## config.mk

```make
export PLATFORM = asap7
export DESIGN_NAME = car_mode_ctrl_flat
export DESIGN_NICKNAME = d
export VERILOG_FILES = /design/src/rtl/car_mode_ctrl_if.sv /design/src/rtl/car_mode_ctrl.sv /design/src/flat_wrapper.sv
export SDC_FILE = /design/constraint.sdc
export NUM_CORES = 1
export LEC_CHECK = 0
export BUFFER_PORTS_ARGS = -buffer_cell BUFx2_ASAP7_75t_R
export CORE_MARGIN = 2
export CORE_UTILIZATION = 53
export CORNER = WC
export DETAILED_ROUTE_END_ITERATION = 10
export PLACE_DENSITY = 0.83
export SYNTH_ARGS = -nofsm -noshare
export SYNTH_HDL_FRONTEND = slang
export SYNTH_SLANG_ARGS = --single-unit
```

## constraint.sdc

```tcl
# times in ps, capacitances in fF
create_clock -name clk_50M -period 533 [get_ports clk_50M]
set_input_delay 26.65 -clock clk_50M [delete_from_list [all_inputs] [get_ports clk_50M]]
set_output_delay 26.65 -clock clk_50M [all_outputs]
set_load 0.5 [all_outputs]
```

## src/rtl/car_mode_ctrl_if.sv

```systemverilog
// Purpose: carries the Zigbee command byte from the radio receiver into the mode controller.
// Latency: none, wires only.
// Backpressure: none; rx_valid is a one-cycle strobe the slave must accept.
interface car_mode_ctrl_if;
  logic       rx_valid;
  logic [7:0] rx_data;

  modport master (output rx_valid, output rx_data);
  modport slave  (input  rx_valid, input  rx_data);
endinterface

```

## src/rtl/car_mode_ctrl.sv

```systemverilog
// Purpose: decodes Zigbee commands into manual/auto modes; runs track, wall, park and cruise behaviours.
// Latency: command -> outputs 2 cycles; sensor change -> outputs 1 cycle; all outputs registered.
// Backpressure: none; every rx_valid strobe is consumed the cycle it arrives.
module car_mode_ctrl #(
  parameter int SPD_W        = 8,
  parameter int DIST_W       = 8,
  parameter int N_LINE       = 4,
  parameter int STARTUP_CYC  = 20_000_000,
  parameter int TICK_CYC     = 6_250_000,
  parameter int DEG_STRAIGHT = 95,
  parameter int DEG_LEFT     = 120,
  parameter int DEG_RIGHT    = 60,
  parameter int MAN_HI       = 30,
  parameter int MAN_LO       = 15,
  parameter int PARK_NEAR    = 35,
  parameter int PARK_SIDE    = 30,
  parameter int PARK_STOP    = 9,
  parameter int WALL_NEAR    = 20,
  parameter int FWD_TICKS    = 11,
  parameter int WALL_TICKS   = 10
) (
  input  logic                clk_50M,
  input  logic                rst,
  car_mode_ctrl_if.slave      rx,
  input  logic [SPD_W-1:0]    button,
  input  logic [DIST_W-1:0]   fwd_dist,
  input  logic [DIST_W-1:0]   back_dist,
  input  logic [1:0]          touch,
  input  logic [1:0]          side_ir,
  input  logic [N_LINE-1:0]   line_ir,
  input  logic [1:0]          signs,
  output logic [SPD_W-1:0]    speed,
  output logic [8:0]          degree,
  output logic                direction,
  output logic                beep_en,
  output logic [SPD_W-1:0]    display,
  output logic [23:0]         light,
  output logic [1:0]          mode,
  output logic [1:0]          sub_state,
  output logic [2:0]          park_state
);

  typedef enum logic [1:0] {M_MANUAL = 2'b00, M_SPDSET = 2'b01, M_FUNC = 2'b10, M_AUTO = 2'b11} mode_t;
  typedef enum logic [1:0] {S_TRACK = 2'b00, S_WALL = 2'b01, S_PARK = 2'b10, S_CRUISE = 2'b11} sub_t;
  typedef enum logic [2:0] {P_IDLE = 3'd0, P_BACK1 = 3'd1, P_FWD = 3'd2, P_BACK2 = 3'd3, P_DONE = 3'd4} park_t;

  localparam int HOLD_W  = (STARTUP_CYC > 0) ? $clog2(STARTUP_CYC + 1) : 1;
  localparam int TICK_W  = (TICK_CYC > 1) ? $clog2(TICK_CYC) : 1;
  localparam int TIMER_W = 8;
  localparam int CNT_W   = $clog2(N_LINE / 2 + 1);

  localparam logic [8:0] D_STR   = 9'(DEG_STRAIGHT);
  localparam logic [8:0] D_LEFT  = 9'(DEG_LEFT);
  localparam logic [8:0] D_RIGHT = 9'(DEG_RIGHT);
  localparam logic [8:0] D_WALL  = 9'd98;
  localparam logic [8:0] D_PK_L  = 9'd110;
  localparam logic [8:0] D_PK_R  = 9'd80;

  localparam logic [SPD_W-1:0]  MAN_HI_S    = SPD_W'(MAN_HI);
  localparam logic [SPD_W-1:0]  MAN_LO_S    = SPD_W'(MAN_LO);
  localparam logic [DIST_W-1:0] PARK_NEAR_D = DIST_W'(PARK_NEAR);
  localparam logic [DIST_W-1:0] PARK_SIDE_D = DIST_W'(PARK_SIDE);
  localparam logic [DIST_W-1:0] PARK_STOP_D = DIST_W'(PARK_STOP);
  localparam logic [DIST_W-1:0] WALL_NEAR_D = DIST_W'(WALL_NEAR);

  // GRB colours
  localparam logic [23:0] C_RED    = 24'h003C00;
  localparam logic [23:0] C_TRACK  = 24'h000050;
  localparam logic [23:0] C_WALL   = 24'h3C0000;
  localparam logic [23:0] C_PARK   = 24'h05A752;
  localparam logic [23:0] C_CRUISE = 24'h505000;

  mode_t              mode_r;
  sub_t               sub_r;
  park_t              park_r;
  logic [4:0]         man_cmd;
  logic [SPD_W-1:0]   init_spd;
  logic               speed_set;
  logic               park_done;
  logic [TIMER_W-1:0] timer;
  logic [HOLD_W-1:0]  hold_cnt;
  logic [TICK_W-1:0]  tick_cnt;
  logic               tick;
  logic [1:0]         signs_q;
  logic [1:0]         sign_rise;
  logic               hold_done;
  logic [CNT_W-1:0]   cnt_l, cnt_r;
  logic               cmd_man, cmd_spd, cmd_sub, cmd_auto;

  assign mode       = mode_r;
  assign sub_state  = sub_r;
  assign park_state = park_r;

  assign hold_done = (hold_cnt == HOLD_W'(STARTUP_CYC));
  assign sign_rise = signs & ~signs_q;

  // Command classes are disjoint prefixes, so decode order does not matter.
  assign cmd_man  = (rx.rx_data[7:5] == 3'b001);
  assign cmd_spd  = (rx.rx_data[7:6] == 2'b01);
  assign cmd_sub  = (rx.rx_data[7:2] == 6'b101010);
  assign cmd_auto = (rx.rx_data[7:5] == 3'b110);

  function automatic logic [SPD_W-1:0] sat_add(input logic [SPD_W-1:0] a, input int unsigned b);
    logic [SPD_W:0] s;
    s = {1'b0, a} + (SPD_W + 1)'(b);
    return s[SPD_W] ? '1 : s[SPD_W-1:0];
  endfunction

  // Count active line sensors on the left (upper) and right (lower) halves.
  always_comb begin
    cnt_l = '0;
    cnt_r = '0;
    for (int i = 0; i < N_LINE / 2; i++) begin
      cnt_r = cnt_r + CNT_W'(line_ir[i]);
      cnt_l = cnt_l + CNT_W'(line_ir[i + N_LINE / 2]);
    end
  end

  // Free-running tick: one pulse every TICK_CYC cycles, never restarted by timer loads.
  always_ff @(posedge clk_50M) begin
    if (rst) begin
      tick_cnt <= '0;
      tick     <= 1'b0;
    end else if (tick_cnt == TICK_W'(TICK_CYC - 1)) begin
      tick_cnt <= '0;
      tick     <= 1'b1;
    end else begin
      tick_cnt <= tick_cnt + 1'b1;
      tick     <= 1'b0;
    end
  end

  // Startup hold counter saturates once the autonomous hold has elapsed.
  always_ff @(posedge clk_50M) begin
    if (rst) hold_cnt <= '0;
    else if (!hold_done) hold_cnt <= hold_cnt + 1'b1;
  end

  // Mode/behaviour FSM and registered outputs; later assignments override earlier ones
  // so sign edges beat behaviour transitions and commands beat everything.
  always_ff @(posedge clk_50M) begin
    if (rst) begin
      mode_r    <= M_AUTO;
      sub_r     <= S_CRUISE;
      park_r    <= P_IDLE;
      man_cmd   <= '0;
      init_spd  <= '0;
      speed_set <= 1'b0;
      park_done <= 1'b0;
      timer     <= '0;
      signs_q   <= '0;
      speed     <= '0;
      degree    <= D_STR;
      direction <= 1'b1;
      beep_en   <= 1'b0;
      display   <= '0;
      light     <= C_RED;
    end else begin
      signs_q <= signs;
      if (tick && timer != '0) timer <= timer - 1'b1;
      if (!speed_set) init_spd <= button;

      display <= (mode_r == M_MANUAL) ? SPD_W'(fwd_dist) : init_spd;

      if (mode_r == M_MANUAL) begin
        case (man_cmd[1:0])
          2'b10:   speed <= MAN_HI_S;
          2'b01:   speed <= MAN_LO_S;
          default: speed <= '0;
        endcase
        case (man_cmd[3:2])
          2'b01:   degree <= D_RIGHT;
          2'b10:   degree <= D_LEFT;
          default: degree <= D_STR;
        endcase
        direction <= ~man_cmd[4];
        beep_en   <= 1'b0;
        light     <= C_RED;
      end else if (!hold_done) begin
        speed     <= '0;
        degree    <= D_STR;
        direction <= 1'b1;
        beep_en   <= 1'b0;
        light     <= C_RED;
      end else begin
        unique case (sub_r)
          S_TRACK: begin
            direction <= 1'b1;
            beep_en   <= 1'b0;
            light     <= C_TRACK;
            if (&line_ir) begin
              speed  <= '0;
              degree <= D_STR;
            end else begin
              speed <= init_spd;
              if (cnt_l > cnt_r)      degree <= D_LEFT;
              else if (cnt_r > cnt_l) degree <= D_RIGHT;
              else                    degree <= D_STR;
            end
          end
          S_WALL: begin
            if (timer != '0) begin
              beep_en <= 1'b1;
              light   <= C_RED;
            end else begin
              beep_en <= 1'b0;
              light   <= C_WALL;
              if (fwd_dist > WALL_NEAR_D) begin
                speed <= init_spd;
                case (touch)
                  2'b00: begin direction <= 1'b0; degree <= D_WALL;  end
                  2'b01: begin direction <= 1'b1; degree <= D_RIGHT; end
                  2'b10: begin direction <= 1'b1; degree <= D_LEFT;  end
                  default: begin direction <= 1'b1; degree <= D_WALL; end
                endcase
              end else begin
                direction <= 1'b0;
                speed     <= sat_add(init_spd, 10);
                timer     <= TIMER_W'(WALL_TICKS);
                if (side_ir[1])      degree <= D_RIGHT;
                else if (side_ir[0]) degree <= D_LEFT;
                else                 degree <= D_WALL;
              end
            end
          end
          S_PARK: begin
            light <= C_PARK;
            case (park_r)
              P_BACK1: begin
                direction <= 1'b0;
                degree    <= D_LEFT;
                speed     <= sat_add(init_spd, 8);
                beep_en   <= 1'b1;
                if (back_dist < PARK_NEAR_D) begin
                  park_r <= P_FWD;
                  timer  <= TIMER_W'(FWD_TICKS);
                end
              end
              P_FWD: begin
                direction <= 1'b1;
                degree    <= D_RIGHT;
                speed     <= sat_add(init_spd, 5);
                beep_en   <= 1'b0;
                if (timer == '0) park_r <= P_BACK2;
              end
              P_BACK2: begin
                direction <= 1'b0;
                beep_en   <= 1'b1;
                speed     <= sat_add(init_spd, 5);
                if (back_dist < PARK_SIDE_D && !side_ir[1])      degree <= D_PK_L;
                else if (back_dist < PARK_SIDE_D && !side_ir[0]) degree <= D_PK_R;
                else                                             degree <= D_STR;
                if (back_dist < PARK_STOP_D) park_r <= P_DONE;
              end
              default: begin
                speed     <= '0;
                degree    <= D_STR;
                direction <= 1'b1;
                beep_en   <= 1'b0;
                if (park_r == P_DONE) park_done <= 1'b1;
              end
            endcase
          end
          S_CRUISE: begin
            speed     <= init_spd;
            degree    <= D_STR;
            direction <= 1'b1;
            beep_en   <= 1'b0;
            light     <= C_CRUISE;
            park_done <= 1'b0;
          end
        endcase

        // Camera signs; a simultaneous command wins and the edge is dropped.
        if (!rx.rx_valid) begin
          if (sign_rise[0] && !park_done) begin
            sub_r  <= S_PARK;
            park_r <= P_BACK1;
            speed  <= '0;
          end else if (sign_rise[1]) begin
            sub_r  <= S_TRACK;
            park_r <= P_IDLE;
          end
        end
      end

      if (rx.rx_valid) begin
        if (cmd_man) begin
          mode_r  <= M_MANUAL;
          man_cmd <= rx.rx_data[4:0];
        end else if (cmd_spd) begin
          init_spd  <= SPD_W'(rx.rx_data[5:0]);
          speed_set <= 1'b1;
          mode_r    <= M_AUTO;
        end else if (cmd_sub) begin
          sub_r  <= sub_t'(rx.rx_data[1:0]);
          park_r <= (rx.rx_data[1:0] == 2'b10) ? P_BACK1 : P_IDLE;
          mode_r <= M_AUTO;
        end else if (cmd_auto) begin
          mode_r <= M_AUTO;
        end
      end
    end
  end

endmodule

```

## src/flat_wrapper.sv

```systemverilog
// flat-port wrapper written by rule: the top's interface ports become plain ports
module car_mode_ctrl_flat 
#(
  parameter int SPD_W        = 8,
  parameter int DIST_W       = 8,
  parameter int N_LINE       = 4,
  parameter int STARTUP_CYC  = 20_000_000,
  parameter int TICK_CYC     = 6_250_000,
  parameter int DEG_STRAIGHT = 95,
  parameter int DEG_LEFT     = 120,
  parameter int DEG_RIGHT    = 60,
  parameter int MAN_HI       = 30,
  parameter int MAN_LO       = 15,
  parameter int PARK_NEAR    = 35,
  parameter int PARK_SIDE    = 30,
  parameter int PARK_STOP    = 9,
  parameter int WALL_NEAR    = 20,
  parameter int FWD_TICKS    = 11,
  parameter int WALL_TICKS   = 10
)
  (clk_50M, rst, button, fwd_dist, back_dist, touch, side_ir, line_ir, signs, speed, degree, direction, beep_en, display, light, mode, sub_state, park_state, rx_rx_valid, rx_rx_data);
  car_mode_ctrl_if rx_i ();
  input  logic clk_50M;
  input  logic rst;
  input  logic [SPD_W-1:0] button;
  input  logic [DIST_W-1:0] fwd_dist;
  input  logic [DIST_W-1:0] back_dist;
  input  logic [1:0] touch;
  input  logic [1:0] side_ir;
  input  logic [N_LINE-1:0] line_ir;
  input  logic [1:0] signs;
  output logic [SPD_W-1:0] speed;
  output logic [8:0] degree;
  output logic direction;
  output logic beep_en;
  output logic [SPD_W-1:0] display;
  output logic [23:0] light;
  output logic [1:0] mode;
  output logic [1:0] sub_state;
  output logic [2:0] park_state;
  input wire logic [$bits(rx_i.rx_valid)-1:0] rx_rx_valid;
  input wire logic [$bits(rx_i.rx_data)-1:0] rx_rx_data;
  assign rx_i.rx_valid = rx_rx_valid;
  assign rx_i.rx_data = rx_rx_data;
  car_mode_ctrl #(.SPD_W(SPD_W), .DIST_W(DIST_W), .N_LINE(N_LINE), .STARTUP_CYC(STARTUP_CYC), .TICK_CYC(TICK_CYC), .DEG_STRAIGHT(DEG_STRAIGHT), .DEG_LEFT(DEG_LEFT), .DEG_RIGHT(DEG_RIGHT), .MAN_HI(MAN_HI), .MAN_LO(MAN_LO), .PARK_NEAR(PARK_NEAR), .PARK_SIDE(PARK_SIDE), .PARK_STOP(PARK_STOP), .WALL_NEAR(WALL_NEAR), .FWD_TICKS(FWD_TICKS), .WALL_TICKS(WALL_TICKS)) u_core (.clk_50M(clk_50M), .rst(rst), .rx(rx_i), .button(button), .fwd_dist(fwd_dist), .back_dist(back_dist), .touch(touch), .side_ir(side_ir), .line_ir(line_ir), .signs(signs), .speed(speed), .degree(degree), .direction(direction), .beep_en(beep_en), .display(display), .light(light), .mode(mode), .sub_state(sub_state), .park_state(park_state));
endmodule
```

==> results.tsv, run 1 <==
metric	value	unit
cts_hold_buf	44	
async_flop_share	0	
crit_path_max_fanout	12	
num_vias	7538	
yosys_warnings	1	
power_density	4720	mW/mm²
clk_latency	124	ps
grt_pass1_vias	6739	
hold_violations	0	
ys_types	38	
drv_cap	0	
max-clock-path-buffers	2	
fin_setup_tns	0	ps
min_period	508	ps
cts_setup_buffers	0	
start_util	0.545	
cts_buffers	17	
fmax	1970	MHz
cts_tree	done	
syn_area	96.9	µm²
wl_m2	782	µm
grt_pass1_wl	3300	µm
avgSynthCellArea	0.119	µm²
drc_errors	0	
final_cells	1029	
track_usage	0.0825	
setup_viol	0	
first_pass_iters	4	
ant_nets	0	
relSlewSlack	0.282	
grt-ovfl-total	0	
dr_wl_m4	210	µm
outcome	finished, final reports clean	
die_w	17.5	µm
startpoint_type	register	
hpwl	1590	µm
num_io_pins	103	
ctsHtreeMaxLevel	4	
clk_pin_slew_worst_paths	24	ps
cp-end-kind	register	
globalplace.congestion	0.581	
io_buffers	93	
final_common_cell	BUFx2	
wl_m3	1060	µm
layout.nets	963	
drt_iter0_drc	225	
drt-total-wl	2140	µm
ctsResizeCount	0	
worst_pin_slew	230	ps
power.leakage	1.48	µW
crit_type	register to register	
synth_seq_cells	114	
required	646	ps
rows	49	
die_h	17.5	µm
core_area	178	µm²
rsz0062_at_grt	no	
fin_skew	8.01	ps
ys_seq_area_frac	0.343	
synthCells	812	
dp.cells	953	
synthToLayoutAreaGrowth	16.4	%
final_cell_mix	165 x BUFx2, 114 x DFFHQNx1, 86 x NAND2x1	
synth_flop_cell	DFFHQNx1	
wl_per_cell	2.08	µm
post_drt_via_cell_ratio	7.33	
cts_sinks	114	
drive_above_1_share	0.364	
final_max_slew_viol_count	0	
clock-root-buffer	BUFx4	
dieArea	307	µm²
min_period_over_period	0.954	
grt_max_degree	38	
vdd_drop_max	2.14	mV
crit_arrival	621	ps
antenna_cells	0	
hold_path.class	input port to register	
ff2ff_setup_slack	25	ps
## path summary, 6_finish.rpt
check,startpoint,to,cells past startpoint
worst max register to register,u_core.hold_cnt[7]$_SDFFE_PP0N_,u_core.degree[1]$_SDFFE_PP1P_,6
worst min register to register,u_core.degree[4]$_SDFFE_PP1P_,u_core.degree[4]$_SDFFE_PP1P_,1
worst min-delay path,back_dist[3],u_core.park_state[2]$_SDFF_PP0_,4
worst max-delay path,u_core.hold_cnt[7]$_SDFFE_PP0N_,u_core.degree[1]$_SDFFE_PP1P_,6
## critical path, stage by stage, from the launching register on
cell,delay (ps)
DFFHQNx1,113
NAND2x1,21
OR5x1,78
OR5x1,131
OA211x2,77
OA21x2,31
OR3x1,44
## state kept, by name, summed over array words and instances, names as in the netlist, 7 cells and up
register         count
u_core.hold_cnt     25
u_core.tick_cnt     23
u_core.light         9
u_core.display       8
u_core.init_spd      8
u_core.speed         8
u_core.timer         8
u_core.degree        7
## power by group
part / leakage (µW) / internal [µW] / switching [µW]
clock: 0.133 / 179 / 99.4
combinational: 1.04 / 22.5 / 22.2
sequential: 0.304 / 204 / 3.63
total: 1.48 / 406 / 125
## area by class of cell
type / instances / area [µm²]
fill: 863 / 65.1
multi-input combinational: 525 / 53.1
timing repair buffer: 167 / 12.2
tie: 9 / 0.394
inverter: 84 / 3.69
tap: 98 / 2.86
clock inverter: 10 / 1.95
clock buffer: 22 / 5.32
sequential: 114 / 33.2
## cell families (layout without fill, tap and decap cells)
group                  count (synthesis)  in the layout  share of synthesized area
AO/OA/AOI/OAI                        162            162                      0.192
XOR/XNOR                              17             17                     0.0281
buffers and inverters                172            283                      0.109
flip-flops                           114            114                      0.343
other                                  1              9                   0.000451
AND/OR/NAND/NOR                      346            346                      0.328
## per-layer routing
layer | GRT usage | share of wire | vias up
M6 | 0 | 0 | 0
M2 | 0.180 | 0.36 | 3944
M5 | 0.0244 | 0.042 | 0
M1 | - | - | 2984
M4 | 0.0247 | 0.098 | 86
M3 | 0.171 | 0.49 | 524
M7 | 0 | 0 | -
## synth_stat cells, types with 3 or more instances
| library cell | number | share of area |
|---|---|---|
| AO21x1 | 32 | 0.029 |
| NAND2x1 | 86 | 0.078 |
| XNOR2x2 | 4 | 0.0066 |
| XOR2x2 | 13 | 0.022 |
| OA21x2 | 22 | 0.023 |
| BUFx6f | 5 | 0.0075 |
| OAI21x1 | 22 | 0.026 |
| OR4x1 | 25 | 0.026 |
| AO32x1 | 6 | 0.0072 |
| AND5x1 | 7 | 0.0084 |
| OR2x2 | 18 | 0.016 |
| OR5x1 | 8 | 0.0096 |
| OR2x4 | 4 | 0.0048 |
| AND4x1 | 18 | 0.019 |
| AOI21x1 | 17 | 0.020 |
| DFFHQNx1 | 114 | 0.34 |
| AO221x1 | 9 | 0.014 |
| OA211x2 | 38 | 0.046 |
| BUFx2 | 80 | 0.060 |
| AND2x2 | 32 | 0.029 |
| NOR2x1 | 28 | 0.025 |
| AND3x1 | 68 | 0.061 |
| AO22x1 | 3 | 0.0041 |
| INVx1 | 84 | 0.038 |
| AOI211x1 | 5 | 0.0090 |
| OR3x1 | 45 | 0.041 |
## through the flow
stage / instance area, µm² / hold slack (ps) / total power [µW] / setup slack (ps) / utilization
global placement: 102 / 64.8 / 255 / 40.9 / 0.575
finish: 113 / 6.18 / 532 / 24.7 / 0.634
CTS: 113 / 2.73 / 533 / 29.8 / 0.634
detailed placement: 102 / 64.8 / 255 / 33.7 / 0.575
floorplan: 97.3 / 36.3 / 248 / 4.34 / -
global route: 113 / 0.581 / 543 / 13.2 / 0.634
(Power assumes the default switching activity.)
==> run 2, diff against run 1 <==
SETUP_SLACK_MARGIN = 50.0   (was not set)
==> results.tsv, run 2 (synthesis gave the netlist of run 1 again) <==
metric	value	unit	change
ctsHtreeMaxLevel	4		unchanged
die_h	17.5	µm	unchanged
rsz0062_at_grt	yes		
cts_buffers	17		unchanged
relSlewSlack	0.306		+0.0236
worst-path-buf-inv	0		unchanged
largest_reg_flops	25		unchanged
final_cell_mix	183 x BUFx2, 114 x DFFHQNx1, 86 x NAND2x1		
clock-root-buffer	BUFx4		
cp-end-kind	register		
io_buffers	93		unchanged
grt_pass1_wl	3450	µm	+4.4%
clock_power_share	0.493		-0.030
hold_violations	0		unchanged
max-clock-path-buffers	2		unchanged
cts_tree	done		
multi_input_area	53.5	µm²	+0.71%
fmax	2050	MHz	+4.5%
hold_path.class	input port to register		
globalplace.congestion	0.588		+1.2%
hold_depth	4		unchanged
crit_type	register to register		
num_io_pins	103		unchanged
core_area	178	µm²	unchanged
outcome	finished, final reports clean		
p_int	381	µW	-6.0%
ant_nets	0		unchanged
vdd_drop_max	2.17	mV	+1.5%
placed_area	102	µm²	+0.14%
critPathSlowestCell	DFFHQNx1		
wl_per_cell	2.13	µm	+2.3%
dp.cells	955		+0.21%
hpwl	1610	µm	+1.2%
critPathMostFrequentCell	OR3x1		
p_comb_frac	0.095		+0.009
fillCellCount	874		+1.3%
drt-total-wl	2240	µm	+4.6%
cts_sinks	114		unchanged
required	636	ps	-10 ps
crit_arrival	589	ps	-32 ps
setup_viol	0		unchanged
grt-ovfl-total	0		unchanged
num_vias	7713		+2.3%
regArea	33.2	µm²	unchanged
final_common_cell	BUFx2		
startpoint_type	register		
synthToLayoutAreaGrowth	17.3	%	
drive_above_1_share	0.383		+0.0185
worst_pin_slew	222	ps	-7.55 ps
fin_setup_tns	0	ps	unchanged
grt_pass1_vias	7085		+5.1%
power.switching	122	µW	-2.1%
clk_pin_slew_worst_paths	23	ps	about the same
antenna_cells	0		unchanged
final_max_slew_viol_count	0		unchanged
clk_latency	125	ps	about the same
rows	49		unchanged
die_w	17.5	µm	unchanged
crit_path_max_fanout	5		-7
fin_skew	8.49	ps	+0.483 ps
drt_iter0_drc	205		-8.9%
post_drt_via_cell_ratio	7.33		about the same
stdcell_area	114	µm²	+0.75%
dieArea	307	µm²	unchanged
final_cells	1052		+2.2%
first_pass_iters	4		unchanged
power.leakage	1.49	µW	+1.1%
cp_top_family	simple AND/OR/NAND/NOR gates		
seqPwrFrac	0.411		+0.020
min_period	487	ps	-21.7 ps
track_usage	0.0861		+0.00354
rr_worst_depth	6		unchanged
drv_cap	0		unchanged
min_period_over_period	0.913		-0.0407
top_register	u_core.hold_cnt		
largest_registers	u_core.hold_cnt (25), u_core.tick_cnt (23), u_core.light (9)		
crit_path_max_incr_delay	98	ps	-33 ps
drc_errors	0		unchanged
cp_num_cells	6		unchanged
netSwitchingFraction	0.242		+0.00725
layout.nets	986		+2.4%
crit_chain	OR5x2 > OR3x1 > OR4x2 > OR3x1 > XOR2x2 > AND2x2		
grt_max_degree	38		unchanged
power_density	4450	mW/mm²	-5.8%
start_util	0.545		unchanged
[run 2: cell types whose count changed in the layout (fill, tap and decap cells not counted), moves of 2 or more]
cell	before	now
BUFx4f	0	2
BUFx3	1	6
BUFx24	4	2
INVx3	0	2
BUFx2	165	183
[run 2: worst min-delay path: cells and delay by family]
family / cells / cell delay (ps)
AO/OA/AOI/OAI: 1 / 46
buffers and inverters: 3 / 78
[run 2: final timing paths]
check                                  start                                to  slack [ps]
max          u_core.hold_cnt[0]$_SDFFE_PP0N_  u_core.hold_cnt[24]$_SDFFE_PP0N_          46
min reg2reg    u_core.park_done$_SDFFE_PP0P_     u_core.park_done$_SDFFE_PP0P_          77
max reg2reg  u_core.hold_cnt[0]$_SDFFE_PP0N_  u_core.hold_cnt[24]$_SDFFE_PP0N_          46
min                              fwd_dist[5]      u_core.display[5]$_SDFF_PP0_           6
[run 2: final cells by class]
type	instances	share of cell area
sequential	114	0.293
clock inverter	10	0.0124
timing repair buffer	189	0.122
clock buffer	22	0.0412
multi-input combinational	526	0.471
tie	9	0.00346
tap	98	0.0251
inverter	84	0.0326
[run 2: routing by layer]
layer	track usage	vias up	routed length, µm
M1	-	3034	-
M2	0.184	4004	782
M3	0.177	582	1090
M4	0.0266	93	260
M5	0.0301	0	106
M6	0	0	0
M7	0	-	0
[run 2: stage by stage]
step / setup WS (ps) / hold slack [ps] / total power [µW] / utilization
floorplan: 4.34 / 36.3 / 248 / -
global placement: 41.7 / 68.6 / 255 / 0.576
detailed placement: 32.8 / 69.1 / 255 / 0.576
CTS: 43.8 / 1.57 / 503 / 0.634
global route: 37.7 / 1.04 / 516 / 0.639
finish: 46.4 / 6.07 / 505 / 0.639
[run 2: power by group through the flow]
stage / clock (µW) / combinational (µW) / sequential, µW
6_report: 249 / 48.1 / 208
5_1_grt: 258 / 50.0 / 208
4_1_cts: 249 / 46.3 / 208
3_5_place_dp: 0 / 40.6 / 215
3_3_place_gp: 0 / 40.4 / 215
2_1_floorplan: 0 / 34.8 / 213
[run 2: timing repair]
item,4_1_cts,5_1_grt
setup buffers,13,6
pin swaps,1,6
endpoints found under the setup margin,12,16
gates resized for setup,3,4
hold endpoints to repair,37,1
hold buffers,44,1
gates cloned,0,1
==> run 3, diff against run 2 <==
CELL_PAD_IN_SITES_DETAIL_PLACEMENT = 0   (was not set)
CELL_PAD_IN_SITES_GLOBAL_PLACEMENT = 1   (was not set)
CORE_UTILIZATION = 41   (was 53)
HOLD_SLACK_MARGIN = 8.0   (was not set)
PLACE_DENSITY = 0.82   (was 0.83)
==> results.tsv, run 3 (synthesis gave the netlist of run 1 again) <==
metric	value	unit	change
grt_pass1_vias	6920		-2.3%
rr_worst_depth	6		unchanged
fin_skew	9.39	ps	+0.907 ps
globalplace.congestion	0.587		-0.19%
cp-end-kind	register		
dp.cells	974		+2.0%
ctsHtreeMaxLevel	4		unchanged
first_pass_iters	4		unchanged
drv_cap	0		unchanged
max-clock-path-buffers	2		unchanged
drive_above_1_share	0.397		+0.0145
worst_pin_slew	226	ps	+3.82 ps
final_common_cell	BUFx2		
synthToLayoutAreaGrowth	19.1	%	
hpwl	1690	µm	+5.2%
core_area	231	µm²	+30%
num_io_pins	103		unchanged
largest_registers	u_core.hold_cnt (25), u_core.tick_cnt (23), u_core.light (9)		
hold_path.class	input port to register		
largest_reg_flops	25		unchanged
ant_nets	0		unchanged
clk_pin_slew_worst_paths	22	ps	about the same
antenna_cells	0		unchanged
drc_errors	0		unchanged
grt-ovfl-total	0		unchanged
drt-total-wl	2270	µm	+1.3%
relSlewSlack	0.294		-0.0119
crit_arrival	580	ps	-9 ps
num_vias	7570		-1.9%
cts_sinks	114		unchanged
crit_path_max_fanout	4		-1
power.leakage	1.53	µW	+2.6%
wl_per_cell	2.09	µm	-2.1%
die_h	19.4	µm	+11%
power_density	4430	mW/mm²	-0.32%
clock-root-buffer	BUFx4		
fillCellCount	1236		+41%
crit_type	register to register		
final_max_slew_viol_count	0		unchanged
setup_viol	0		unchanged
cts_buffers	17		unchanged
fmax	2090	MHz	+1.6%
stdcell_area	115	µm²	+1.6%
dieArea	375	µm²	+22%
final_cell_mix	208 x BUFx2, 114 x DFFHQNx1, 86 x NAND2x1		
min_period_over_period	0.899		-0.0141
post-route-util	0.500		-0.139
clk_latency	126	ps	about the same
hold_depth	4		unchanged
grt_max_degree	32		-16%
placed_area	103	µm²	+0.82%
rsz0062_at_grt	yes		
track_usage	0.0722		-0.0138
layout.nets	1009		+2.3%
cts_tree	done		
fin_setup_tns	0	ps	unchanged
outcome	finished, final reports clean		
final_cells	1089		+3.5%
vdd_drop_max	2.09	mV	-3.9%
post_drt_via_cell_ratio	6.95		-5.2%
required	634	ps	about the same
io_buffers	93		unchanged
startpoint_type	register		
hold_ws	14.0	ps	+7.90 ps
die_w	19.4	µm	+11%
drt_iter0_drc	196		-4.4%
min_period	479	ps	-7.52 ps
hold_violations	0		unchanged
top_register	u_core.hold_cnt		
grt_pass1_wl	3500	µm	+1.7%
rows	56		+14%
start_util	0.419		-0.125
==> run 3: changes by cell type in the layout (fill, tap and decap cells not counted), sizes merged <==
| cell | change |
|---|---|
| BUF | +27 |
| CKINVDC | -2 |
| INV | -1 |
| OR5 | -1 |
==> run 3: final timing paths <==
path,start,endpoint,slack (ps)
max,u_core.hold_cnt[2]$_SDFFE_PP0N_,u_core.hold_cnt[24]$_SDFFE_PP0N_,54
min,rx_rx_data[1],u_core.man_cmd[1]$_SDFFE_PP0P_,14
max reg2reg,u_core.hold_cnt[2]$_SDFFE_PP0N_,u_core.hold_cnt[24]$_SDFFE_PP0N_,54
min reg2reg,u_core.park_done$_SDFFE_PP0P_,u_core.park_done$_SDFFE_PP0P_,79
==> run 3: timing repair <==
| action | CTS | global route |
|---|---|---|
| endpoints found under the hold margin | 57 | 2 |
| setup buffers | 8 | 11 |
| resized for setup | 3 | 3 |
| hold buffers | 61 | 3 |
| pin swaps | 0 | 4 |
| setup endpoints to repair | 12 | 24 |
==> run 3: power by group <==
group / total, µW / switching (µW) / internal (µW)
clock: 254 / 90.6 / 164
combinational: 49.4 / 23.2 / 25.0
sequential: 208 / 3.38 / 204
total: 512 / 117 / 393
==> run 3: cell type report <==
cell class | instances | area [µm²] | area share
clock buffers | 25 | 5.16 | 0.0447
clock inverters | 7 | 0.656 | 0.00568
inverters | 84 | 3.70 | 0.0321
multi-input cells | 525 | 53.3 | 0.462
flip-flops and latches | 114 | 33.2 | 0.288
well taps | 112 | 3.27 | 0.0283
tie cells | 9 | 0.394 | 0.00341
repair buffers | 213 | 15.7 | 0.136
==> run 3: worst max-delay path, stage by stage, from the launching register on <==
cell	delay, ps
DFFHQNx1	93
OR5x2	90
OR3x1	63
OR4x2	77
OR3x1	53
XOR2x2	52
AND2x2	28
==> run 3: stage by stage <==
| stage | power [µW] | setup WS, ps |
|---|---|---|
| 2_1_floorplan | 248 | 4.34 |
| 3_3_place_gp | 256 | 44.3 |
| 3_5_place_dp | 256 | 38.3 |
| 4_1_cts | 513 | 48.6 |
| 5_1_grt | 524 | 42.4 |
| 6_report | 512 | 53.9 |
==> run 3: metal layers <==
layer / part of all wire / track usage / vias up / wire length (µm)
M1: - / - / 3076 / -
M3: 0.48 / 0.144 / 397 / 1090
M7: 0 / 0 / - / 0
M2: 0.39 / 0.165 / 4015 / 890
M5: 0.047 / 0.0228 / 0 / 107
M4: 0.081 / 0.0200 / 82 / 184
M6: 0 / 0 / 0 / 0
